$ cat src/rtl/mux_scan_ctrl.sv
// mux_scan_ctrl: steps a 2-bit select across a downstream 4:1 mux, holding each
// select for HOLD cycles. It captures the looped-back mux output into a word and
// compares that word against the data it presented to the mux.
module mux_scan_ctrl #(
  parameter int unsigned HOLD = 1
) (
  input  logic       clk,
  input  logic       rst_n,
  input  logic       start,
  input  logic [3:0] data_in,
  input  logic       mux_out,
  output logic [1:0] sel,
  output logic [3:0] mux_in,
  output logic       busy,
  output logic       bit_valid,
  output logic [3:0] captured,
  output logic       done,
  output logic       match
);

  localparam int unsigned CNT_W = 4;
  localparam logic [CNT_W-1:0] HOLD_LAST = CNT_W'(HOLD - 1);

  typedef enum logic [1:0] {
    IDLE = 2'd0,
    SCAN = 2'd1,
    DONE = 2'd2
  } state_e;

  state_e           state_q, state_d;
  logic [1:0]       sel_q, sel_d;
  logic [3:0]       mux_in_q, mux_in_d;
  logic [CNT_W-1:0] hold_q, hold_d;
  logic [3:0]       captured_q, captured_d;
  logic             match_q, match_d;
  logic             sample;

  // Last cycle of a select hold: mux_out is settled and gets sampled on this edge
  assign sample = (state_q == SCAN) && (hold_q == HOLD_LAST);

  // State register and datapath flops
  always_ff @(posedge clk or negedge rst_n) begin
    if (!rst_n) begin
      state_q    <= IDLE;
      sel_q      <= 2'd0;
      mux_in_q   <= 4'd0;
      hold_q     <= '0;
      captured_q <= 4'd0;
      match_q    <= 1'b0;
    end else begin
      state_q    <= state_d;
      sel_q      <= sel_d;
      mux_in_q   <= mux_in_d;
      hold_q     <= hold_d;
      captured_q <= captured_d;
      match_q    <= match_d;
    end
  end

  // Next-state and datapath update
  always_comb begin
    state_d    = state_q;
    sel_d      = sel_q;
    mux_in_d   = mux_in_q;
    hold_d     = hold_q;
    captured_d = captured_q;
    match_d    = match_q;
    case (state_q)
      IDLE: begin
        if (start) begin
          mux_in_d   = data_in;
          sel_d      = 2'd0;
          hold_d     = '0;
          captured_d = 4'd0;
          match_d    = 1'b0;
          state_d    = SCAN;
        end
      end
      SCAN: begin
        if (sample) begin
          captured_d[sel_q] = mux_out;
          hold_d            = '0;
          sel_d             = sel_q + 2'd1;
          if (sel_q == 2'd3) begin
            state_d = DONE;
          end
        end else begin
          hold_d = hold_q + CNT_W'(1);
        end
      end
      DONE: begin
        match_d = (captured_q == mux_in_q);
        state_d = IDLE;
      end
      default: begin
        state_d = IDLE;
      end
    endcase
  end

  // Output decode from registered state
  assign sel       = sel_q;
  assign mux_in    = mux_in_q;
  assign captured  = captured_q;
  assign match     = match_q;
  assign busy      = (state_q == SCAN) || (state_q == DONE);
  assign done      = (state_q == DONE);
  assign bit_valid = sample;

endmodule
$ cat config.mk
export PLATFORM = asap7
export DESIGN_NAME = mux_scan_ctrl
export DESIGN_NICKNAME = d
export VERILOG_FILES = /design/src/rtl/mux_scan_ctrl.sv
export SDC_FILE = /design/constraint.sdc
export NUM_CORES = 1
export LEC_CHECK = 0
export BUFFER_PORTS_ARGS = -buffer_cell BUFx2_ASAP7_75t_R
export CAP_MARGIN = 20
export CORE_MARGIN = 2
export CORE_UTILIZATION = 40
export CORNER = WC
export DETAILED_ROUTE_END_ITERATION = 8
export PLACE_DENSITY = 0.72
export SYNTH_ARGS = -nofsm -noshare
export SYNTH_HDL_FRONTEND = slang
export SYNTH_SLANG_ARGS = --single-unit
export TNS_END_PERCENT = 1
$ cat constraint.sdc
# times in ps, capacitances in fF
create_clock -name clk -period 316 [get_ports clk]
set_input_delay 0 -clock clk [delete_from_list [all_inputs] [get_ports clk]]
set_output_delay 0 -clock clk [all_outputs]
set_load 1 [all_outputs]
$ cat asap7_excerpts/config.mk
# From asap7/config.mk (excerpt)
# The design's config.mk overrides what is set with ?=.
export DONT_USE_CELLS          = *x1p*_ASAP7* *xp*_ASAP7*
export DONT_USE_CELLS          += SDF* ICG*
export IO_PLACER_H             ?= M4
export IO_PLACER_V             ?= M5
export PLACE_DENSITY ?= 0.60
export MIN_ROUTING_LAYER       ?= M2
export MIN_CLK_ROUTING_LAYER   ?= M4
export MAX_ROUTING_LAYER       ?= M7
$ cat asap7_excerpts/tech.lef
# From asap7/lef/asap7_tech_1x_201209.lef (excerpt)
LAYER M2
  TYPE ROUTING ;
  DIRECTION HORIZONTAL ;
  WIDTH 0.018 ;
  PITCH 0.045 0.036 ;
END M2
LAYER M3
  TYPE ROUTING ;
  DIRECTION VERTICAL ;
  PITCH 0.036 ;
  WIDTH 0.018 ;
END M3
LAYER M4
  TYPE ROUTING ;
  DIRECTION HORIZONTAL ;
  PITCH 0.048 ;
  WIDTH 0.024 ;
END M4
LAYER M5
  TYPE ROUTING ;
  DIRECTION VERTICAL ;
  PITCH 0.048 ;
  WIDTH 0.024 ;
END M5
LAYER M6
  TYPE ROUTING ;
  DIRECTION HORIZONTAL ;
  PITCH 0.064 ;
  WIDTH 0.032 ;
END M6
LAYER M7
  TYPE ROUTING ;
  DIRECTION VERTICAL ;
  PITCH 0.064 ;
  WIDTH 0.032 ;
  TYPE ROUTING ;
  DIRECTION VERTICAL ;
END M7
# From asap7/lef/asap7sc7p5t_28_R_1x_220121a.lef (excerpt)
SITE asap7sc7p5t
  CLASS CORE ;
  SIZE 0.054 BY 0.270 ;
END asap7sc7p5t
$ cat asap7_excerpts/setRC.tcl
# From asap7/setRC.tcl (excerpt)
# kohm/um and fF/um, for estimates until the routed wires are extracted.
set_layer_rc -layer M2 -resistance 4.62311E-02 -capacitance 1.84542E-01
set_layer_rc -layer M3 -resistance 3.63251E-02 -capacitance 1.53955E-01
set_layer_rc -layer M4 -resistance 2.03083E-02 -capacitance 1.89434E-01
set_layer_rc -layer M5 -resistance 1.93005E-02 -capacitance 1.71593E-01
set_layer_rc -layer M6 -resistance 1.18619E-02 -capacitance 1.76146E-01
set_layer_rc -layer M7 -resistance 1.25311E-02 -capacitance 1.47030E-01
set_wire_rc -signal -resistance 3.23151E-02 -capacitance 1.73323E-01
set_wire_rc -clock -resistance 5.13971E-02 -capacitance 1.44549E-01
$ cat asap7_excerpts/cells.lib
/* An excerpt, not the whole library; the values are those that the flow read. It holds, for a
   selection of cell families, the type with the most instances after synthesis. It also covers part
   of the worst setup path after synthesis. Delay tables are given for some arcs of that path. Of an
   arc's conditions, only those that set its delay on the path are kept. Further tables are
   examples, with their first few index points only. All files have the units and conditions of the
   first. Other cells, attributes and tables are omitted. */
/* asap7/lib/NLDM/asap7sc7p5t_AO_RVT_SS_nldm_211120.lib.gz */
library (asap7sc7p5t_AO_RVT_SS_nldm_211120) {
  delay_model : table_lookup;
  capacitive_load_unit (1,ff);
  leakage_power_unit : "1pW";
  time_unit : "1ps";
  voltage_unit : "1V";
  nom_temperature : 100;
  nom_voltage : 0.63;
  operating_conditions (PVT_0P63V_100C) {
    process : 1;
    temperature : 100;
    voltage : 0.63;
  }
  lu_table_template (delay_template_7x7_x1) {
    variable_1 : input_net_transition;
    variable_2 : total_output_net_capacitance;
  }
  cell (AO21x1_ASAP7_75t_R) {
    area : 0.08748;
    pin (Y) {
      direction : output;
      function : "(A1 * A2) + (B)";
      max_capacitance : 46.08;
      timing () {
        related_pin : "B";
        timing_sense : positive_unate;
        timing_type : combinational;
        when : "(!A1 * A2)";
        cell_rise (delay_template_7x7_x1) {
          index_1 ("5, 10, 20, 40, 80, 160, 320");
          index_2 ("0.72, 1.44, 2.88, 5.76, 11.52, 23.04, 46.08");
          values ( \
            "19.6543, 24.6058, 34.0038, 52.509, 89.3497, 162.938, 310.063", \
            "21.4816, 26.4092, 35.837, 54.3619, 91.2158, 164.803, 311.894", \
            "25.0036, 29.9268, 39.3891, 57.9067, 94.7838, 168.369, 315.478", \
            "30.6768, 35.6699, 45.143, 63.7159, 100.612, 174.238, 321.329", \
            "38.6171, 43.681, 53.1996, 71.8767, 108.809, 182.415, 329.525", \
            "49.503, 54.7643, 64.3441, 82.9674, 120.145, 193.583, 340.705", \
            "64.017, 69.8778, 79.7196, 98.3889, 135.352, 209.259, 356.42" \
          );
        }
      }
    }
    pin (A1) {
      direction : input;
      capacitance : 0.514506;
      rise_capacitance : 0.514506;
      fall_capacitance : 0.50706;
    }
    pin (A2) {
      direction : input;
      capacitance : 0.528252;
      rise_capacitance : 0.528014;
      fall_capacitance : 0.528252;
    }
    pin (B) {
      direction : input;
      capacitance : 0.529141;
      rise_capacitance : 0.525341;
      fall_capacitance : 0.529141;
    }
  }
}
/* asap7/lib/NLDM/asap7sc7p5t_INVBUF_RVT_SS_nldm_220122.lib.gz */
library (asap7sc7p5t_INVBUF_RVT_SS_nldm_211120) {
  cell (INVx1_ASAP7_75t_R) {
    area : 0.04374;
    leakage_power () {
      value : 707.158;
    }
    pin (Y) {
      direction : output;
      function : "!A";
      max_capacitance : 46.08;
    }
    pin (A) {
      direction : input;
      capacitance : 0.578766;
      rise_capacitance : 0.578766;
      fall_capacitance : 0.578112;
    }
  }
}
/* asap7/lib/NLDM/asap7sc7p5t_SEQ_RVT_SS_nldm_220123.lib */
library (asap7sc7p5t_SEQ_RVT_SS_nldm_220123) {
  power_lut_template (passive_power_template_7x1) {
    variable_1 : input_transition_time;
  }
  cell (DFFASRHQNx1_ASAP7_75t_R) {
    area : 0.37908;
    leakage_power () {
      value : 4004.39;
    }
    pin (QN) {
      direction : output;
      function : "IQN";
      max_capacitance : 46.08;
    }
    pin (CLK) {
      direction : input;
      capacitance : 0.433982;
      rise_capacitance : 0.433982;
      fall_capacitance : 0.433396;
      internal_power () {
        when : "(!D * !RESETN * !SETN * !QN)";
        rise_power (passive_power_template_7x1) {
          index_1 ("5, 10, 20");
          values ( \
            "0.212268, 0.210696, 0.208206" \
          );
        }
      }
    }
    pin (D) {
      direction : input;
      capacitance : 0.527811;
      rise_capacitance : 0.527811;
      fall_capacitance : 0.521693;
    }
    pin (RESETN) {
      direction : input;
      capacitance : 0.704025;
      rise_capacitance : 0.704025;
      fall_capacitance : 0.701066;
    }
    pin (SETN) {
      direction : input;
      capacitance : 1.02641;
      rise_capacitance : 1.02641;
      fall_capacitance : 1.0259;
    }
    ff (IQN,IQNN) {
      clear : "!SETN";
      clocked_on : "CLK";
      next_state : "!D";
      preset : "!RESETN";
    }
  }
}
/* asap7/lib/NLDM/asap7sc7p5t_SIMPLE_RVT_SS_nldm_211120.lib.gz */
library (asap7sc7p5t_SIMPLE_RVT_SS_nldm_211120) {
  lu_table_template (delay_template_7x7_x1) {
    variable_1 : input_net_transition;
    variable_2 : total_output_net_capacitance;
  }
  power_lut_template (power_template_7x7_x1) {
    variable_1 : input_transition_time;
    variable_2 : total_output_net_capacitance;
  }
  cell (AND2x2_ASAP7_75t_R) {
    area : 0.08748;
    pin (Y) {
      direction : output;
      function : "(A * B)";
      max_capacitance : 92.16;
      timing () {
        related_pin : "B";
        timing_sense : positive_unate;
        timing_type : combinational;
        cell_rise (delay_template_7x7_x1) {
          index_1 ("5, 10, 20, 40, 80, 160, 320");
          index_2 ("1.44, 2.88, 5.76, 11.52, 23.04, 46.08, 92.16");
          values ( \
            "27.9971, 33.6814, 43.6938, 62.556, 99.6417, 173.513, 321.044", \
            "29.6422, 35.3243, 45.3045, 64.2141, 101.282, 175.126, 322.664", \
            "32.8624, 38.5289, 48.544, 67.4141, 104.511, 178.392, 325.949", \
            "39.1545, 44.7979, 54.791, 73.6516, 110.788, 184.788, 332.309", \
            "48.3686, 54.1786, 64.3634, 83.3068, 120.4, 194.307, 341.884", \
            "61.0362, 67.081, 77.093, 96.362, 133.583, 207.427, 354.98", \
            "77.367, 84.0879, 94.6544, 113.627, 150.68, 225.064, 372.528" \
          );
        }
      }
    }
    pin (A) {
      direction : input;
      capacitance : 0.447496;
      rise_capacitance : 0.447496;
      fall_capacitance : 0.437154;
    }
    pin (B) {
      direction : input;
      capacitance : 0.490388;
      rise_capacitance : 0.489888;
      fall_capacitance : 0.490388;
    }
  }
  cell (NOR2x1_ASAP7_75t_R) {
    area : 0.08748;
    leakage_power () {
      value : 1352.53;
    }
    pin (Y) {
      direction : output;
      function : "(!A * !B)";
      max_capacitance : 46.08;
      internal_power () {
        related_pin : "B";
        rise_power (power_template_7x7_x1) {
          index_1 ("5, 10");
          index_2 ("0.72, 1.44");
          values ( \
            "0.179063, 0.181669", \
            "0.174262, 0.177388" \
          );
        }
      }
    }
    pin (A) {
      direction : input;
      capacitance : 0.940205;
      rise_capacitance : 0.913092;
      fall_capacitance : 0.940205;
    }
    pin (B) {
      direction : input;
      capacitance : 0.955654;
      rise_capacitance : 0.955654;
      fall_capacitance : 0.953931;
    }
  }
}
== Word-level counts from Yosys, hierarchy flattened ==
Index checks and enable logic that the tools add are counted.

* $add $sub $neg: 2
* Reductions and logical operators: 12
* Multiplexer cells: 17
* $lt $le $gt $ge: 2
* Equality and inequality tests: 7

{| class="wikitable"
|+ Operators with widths
! kind !! count
|-
| one-hot mux 4 bit (2 select lines) || 2
|-
| 2-to-1 mux 4 bit || 3
|-
| 2-to-1 mux 2 bit || 5
|-
| one-hot mux 2 bit (2 select lines) || 2
|-
| AND reduction 2 bit || 3
|-
| AND reduction 3 bit || 2
|-
| adder 4 x 1 -> 4 bit (second input constant) || 1
|-
| bitwise mux 4 bit || 1
|-
| equality test 2 bit (second input constant) || 2
|-
| equality test 4 bit || 1
|-
| logical NOT 4 bit || 1
|-
| inequality test 2 bit (second input constant) || 2
|-
| nonzero test 2 bit || 2
|-
| less-than comparator 2 x 3 -> 1 bit (second input constant) || 1
|-
| adder 2 x 1 -> 2 bit (second input constant) || 1
|-
| demux 1 bit (select 2 bit) || 1
|-
| equality test 2 x 1 -> 1 bit (second input constant) || 1
|-
| greater-or-equal comparator 2 x 1 -> 1 bit (second input constant) || 1
|-
| logical AND 1 bit || 2
|-
| logical NOT 2 bit || 1
|-
| 2-to-1 mux 1 bit || 2
|-
| inequality test 2 x 1 -> 1 bit (second input constant) || 1
|-
| one-hot mux 1 bit (2 select lines) || 1
|-
| logical OR 1 bit || 1
|}

* Word-level logic and storage cells: 46
* Output and inout port bits: 14
* Register bits after elaboration: 17
* Bits of input ports: 8

== Logic depth before layout (Yosys ltp) ==
* Word-level depth: 7
* Depth in mapped cells: 6

== Worst setup path before layout ==
No wires, ideal clock.

* Kind: reg2reg
* Start point: register hold_q[0]
* End point: register sel_q[0] (netlist: sel[0])
* Library setup time: 34.9 ps
* Arrival: 291.9 ps
* Slack: -10.8 ps
* Stages on the path, launching flop included: 6
* Period minus slack after synthesis: 326.8 ps
* Path through: DFFASRHQNx1 > AND4x2 > AND3x1 > BUFx6f > AND2x2 > AO21x1

* Word-level cells in the longest chain between the ends: 4

{| class="wikitable"
|+ Ends and longest elaborated chain
! item !! RTL line !! RTL
|-
| from (decl) || 33 || <nowiki>logic [CNT_W-1:0] hold_q, hold_d;</nowiki>
|-
| from (signal assigned) || 54 || <nowiki>hold_q <= hold_d;</nowiki>
|-
| logical NOT 4 bit || 39 || <nowiki>assign sample = (state_q == SCAN) && (hold_q == HOLD_LAST);</nowiki>
|-
| logical AND 1 bit || 39 ||
|-
| named net bit_valid || 15 || <nowiki>output logic bit_valid,</nowiki>
|-
| inequality test 2 bit (no line) || - ||
|-
| AND reduction 3 bit (no line) || - ||
|-
| to (signal assigned) || 52 || <nowiki>sel_q <= sel_d;</nowiki>
|-
| to (decl) || 31 || <nowiki>logic [1:0] sel_q, sel_d;</nowiki>
|}

The timed path passes the listed nets, and every way through them passes these cells.
A chain may end at the register's enable or synchronous reset.

== Worst setup path in the final report ==
* Start point: register state_q[0]
* End point: register captured_q[0] (netlist: captured[0])

* Word-level cells in the longest chain between the ends: 4

{| class="wikitable"
|+ Ends and longest elaborated chain
! item !! RTL line !! RTL
|-
| from (decl) || 30 || <nowiki>state_e state_q, state_d;</nowiki>
|-
| from (signal assigned) || 51 || <nowiki>state_q <= state_d;</nowiki>
|-
| equality test 2 x 1 -> 1 bit || 39, 68 ||
|-
| logical AND 1 bit || 39 ||
|-
| inequality test 2 bit (no line) || - ||
|-
| AND reduction 3 bit (no line) || - ||
|-
| to (signal assigned) || 55 || <nowiki>captured_q <= captured_d;</nowiki>
|-
| to (decl) || 34 || <nowiki>logic [3:0] captured_q, captured_d;</nowiki>
|}

Several ways; a longest one is shown, not always the timed one.

== Use of the excerpt's cells after synthesis ==
{| class="wikitable"
|+ Cells by type
! library cell !! count !! area (sq um)
|-
| DFFASRHQNx1 || 17 || 6.444
|-
| INVx1 || 14 || 0.612
|-
| NOR2x1 || 8 || 0.700
|-
| AO21x1 || 6 || 0.525
|-
| AND2x2 || 4 || 0.350
|-
| types not in the excerpt (21) || 46 || 5.176
|-
| all cells || 95 || 13.807
|}

== Slew, load and delay along the worst setup path after synthesis ==
No wires, ideal clock.

* Kind: reg2reg
* Clock arrival at the launching flip-flop: 0.0 ps

{| class="wikitable"
|+ Arc by arc
! library cell !! arc !! edges !! input transition (ps) !! fanout !! load (fF) !! cell delay (ps)
|-
| DFFASRHQNx1 || CLK to QN || rise to rise || 0.0 || 5 || 3.21 || 97.7
|-
| AND4x2 || A to Y || rise to rise || 66.6 || 5 || 2.93 || 72.3
|-
| AND3x1 || C to Y || rise to rise || 37.8 || 1 || 1.12 || 44.1
|-
| BUFx6f || A to Y || rise to rise || 26.5 || 3 || 3.25 || 28.7
|-
| AND2x2 || B to Y || rise to rise || 14.5 || 1 || 0.53 || 27.5
|-
| AO21x1 || B to Y || rise to rise || 14.1 || 1 || 0.53 || 21.6
|}

* Arrival: 291.9 ps
* Data required time: 281.1 ps
* Slack: -10.8 ps

==> run_results.csv <==
group,metric,value,unit
worst_setup_path,critPathLaunch,"state_q[0]",
pwr,powerDensity,16450,mW/mm^2
detailed_routing,viasPerCell,5.354,
placed_design,dpl_cell_area,17.66,sq um
timing,fin_crit,331.3,ps
global_routing,grt_max_degree,18,
timing,setup_viol,10,
timing,slew_headroom,64.19,%
worst_setup_path,critPathKind,"reg2reg",
detailed_routing,wire_per_inst,1.408,um
worst_setup_path,cp_cell_sequence,"INVx2, AND2x4, BUFx3, AND4x1, AO221x1",
cts,cts_inserted_buffers,3,
detailed_routing,drt_pre_antenna_iters,4,
floorplanning,die_w,9.875,um
detailed_routing,drc_errors,0,
timing,setup_slack,-15.31,ps
yosys,yosysUniqueCellTypes,26,
flow_run,maxCapViolCount,0,
cts,ctsLongestPathBuffers,2,
worst_setup_path,worstPathArrival,368,ps
worst_setup_path,required,353,ps
layout,final_cell_mix,"BUFx2 (49), DFFASRHQNx1 (17), TIEHIx1 (17)",
yosys,yosys_register_bits,17,
layout,nNetsFinal,173,
placed_design,io_buffers,21,
worst_setup_path,reg2reg_slack,-15,ps
layout,area_delta_synth_final,44.78,%
worst_setup_path,ff2ff_path_depth,5,
worst_setup_path,cpMaxStageDelayCell,"DFFASRHQNx1",
floorplanning,std_cell_rows,21,
detailed_routing,routed_wl,290,um
layout,nFillCells,178,
worst_setup_path,reg2reg_from,"state_q[0]",
detailed_routing,num_vias,1103,
global_routing,grt_pass1_vias,1031,
timing,finalCritPeriodShare,104.8,%
timing,fin_skew,7.017,ps
layout,design_area,19.99,sq um
floorplanning,core_area,32.76,sq um
global_routing,grt_remaining_overflow,0,
floorplanning,die_h,9.875,um
cts,htree_levels,1,
yosys,ys_warn_count,1,
detailed_routing,drt_iter0_drc,16,
placed_design,dp_hpwl,229.7,um
pwr,p_total,0.0003288,W
detailed_routing,final_antenna_net_count,0,
worst_setup_path,r2r_end,"captured[0]",
global_routing,grt_pass1_wl,487,um
worst_setup_path,crit_path_end_kind,"register",
yosys,syn_avg_cell_area,0.1453,sq um
cts,cts_tree,"built",
cts,cts_root_buffer,"BUFx2",
min_path,hold_class,"in2async",
yosys,synth.cell_area,13.81,sq um
floorplanning,start_util,42.14,%
timing,fmax,3018,MHz
yosys,ys_async_sr_fraction,100.0,%
pwr,peakVddDrop,9.633,mV
cts,clk_latency,65,ps
layout,drive_gt1_share,50.00,%
floorplanning,io_pins,22,
worst_setup_path,start_kind,"register",
yosys,yosysSeqAreaShare,46.67,%
cts,clock_sinks,17,
yosys,syn_inst,95,
cts,clk_pin_slew_worst_paths,48,ps
yosys,synth_ff_type,"DFFASRHQNx1",
worst_setup_path,worstSetupEndpoint,"captured[0]",
pwr,p_leak,212.9,nW
timing,hold_viol,0,
timing,rsz0062_at_grt,"yes",
timing,maxSlewViolCount,0,
layout,antenna_cells,0,
layout,final_common_cell,"BUFx2",
global_routing,track_usage,3.702,%
worst_setup_path,cp_max_fo,9,
placed_design,gp_congestion,0.4701,
outcome,outcome,"finished with violations",
timing,worst_pin_slew,114.6,ps
outcome,violations,"setup timing",
floorplanning,die_area,97.52,sq um
worst_setup_path,max_stage_delay,124,ps
-- per-stage QoR --
stage          cells  hold slack, ps  setup TNS (ps)  worst slack (ps)  utilization [%]
5_1_grt          206           6.551          -242.1            -30.09            61.01
3_5_place_dp     180           23.42               0             10.07            53.89
4_1_cts          205           5.335          -129.6            -18.13            60.75
2_1_floorplan    111          -28.25          -39.26            -9.117                -
6_report         206           6.951          -100.3            -15.31            61.01
3_3_place_gp     180           22.42               0             7.240            53.89
-- repair_timing --
item	CTS	global route
gates resized for setup	11	1
hold buffers	15	0
pin swaps	4	2
cloned	0	0
setup buffers	6	1
endpoints found under the setup margin	3	12
hold endpoints to repair	29	0
-- synth_stat cells (all sizes together), types with 3 or more instances --
library cell	number	area, sq um
DFFASRHQN	17	6.444
INV	15	0.6707
NOR2	9	0.8456
AND3	7	0.6124
AO21	6	0.5249
AO221	5	0.7290
BUF	5	0.5395
XNOR2	5	0.8019
AND2	4	0.3499
OA211	4	0.4666
OA21	4	0.4082
AND4	3	0.3208
-- worst min path at each step --
stage / cells after the start / slack [ps] / end / start
floorplan: 0 / -28 / captured[0] / rst_n
global placement: 1 / 22 / match / rst_n
detailed placement: 1 / 23 / match / rst_n
CTS: 4 / 5 / match / rst_n
global route: 4 / 7 / match / rst_n
finish: 4 / 7 / match / rst_n
-- layer usage --
layer | wire, um | global-route usage, % | part of all wire, %
M2 | 100 | 7.673 | 34
M3 | 151 | 8.112 | 52
M4 | 30 | 1.393 | 10
M5 | 6 | 0.6253 | 2.1
M6 | 0 | 0 | 0
M7 | 0 | 0 | 0
-- state kept, by name (all words and copies together), names as in the netlist --
| register | count |
|---|---|
| captured | 4 |
| match | 1 |
| state_q | 2 |
| mux_in | 4 |
| hold_q | 4 |
| sel | 2 |
-- cell families after synthesis --
group / share of synthesized area [%]
xor+xnor: 5.808
other cells: 0.3168
flops: 46.67
compound gates: 19.01
buf+inv: 8.765
simple gates: 19.43
-- critical path, delay by kind of cell, from the launching register on --
family                 cells  cell delay [ps]
DFF                        1              124
and+or+nand+nor            2               79
buffers and inverters      2               61
AOI/OAI and AO/OA          1               38
-- where the power goes --
group	internal (W)	switching, W
logic	0.000115	0.0000818
registers	0.0000808	0.0000180
clock network	0.0000180	0.0000151
total	0.000214	0.000115
-- final cells by class --
cell class,instances,area [sq um],area share (%)
flip-flops and latches,17,6.444,32.24
multi-input cells,57,6.313,31.58
repair buffers,54,4.170,20.86
well taps,42,1.225,6.127
tie cells,17,0.7436,3.720
inverters,15,0.6707,3.355
clock buffers,4,0.4228,2.115
Note: power is estimated with default switching activity, not from simulation.
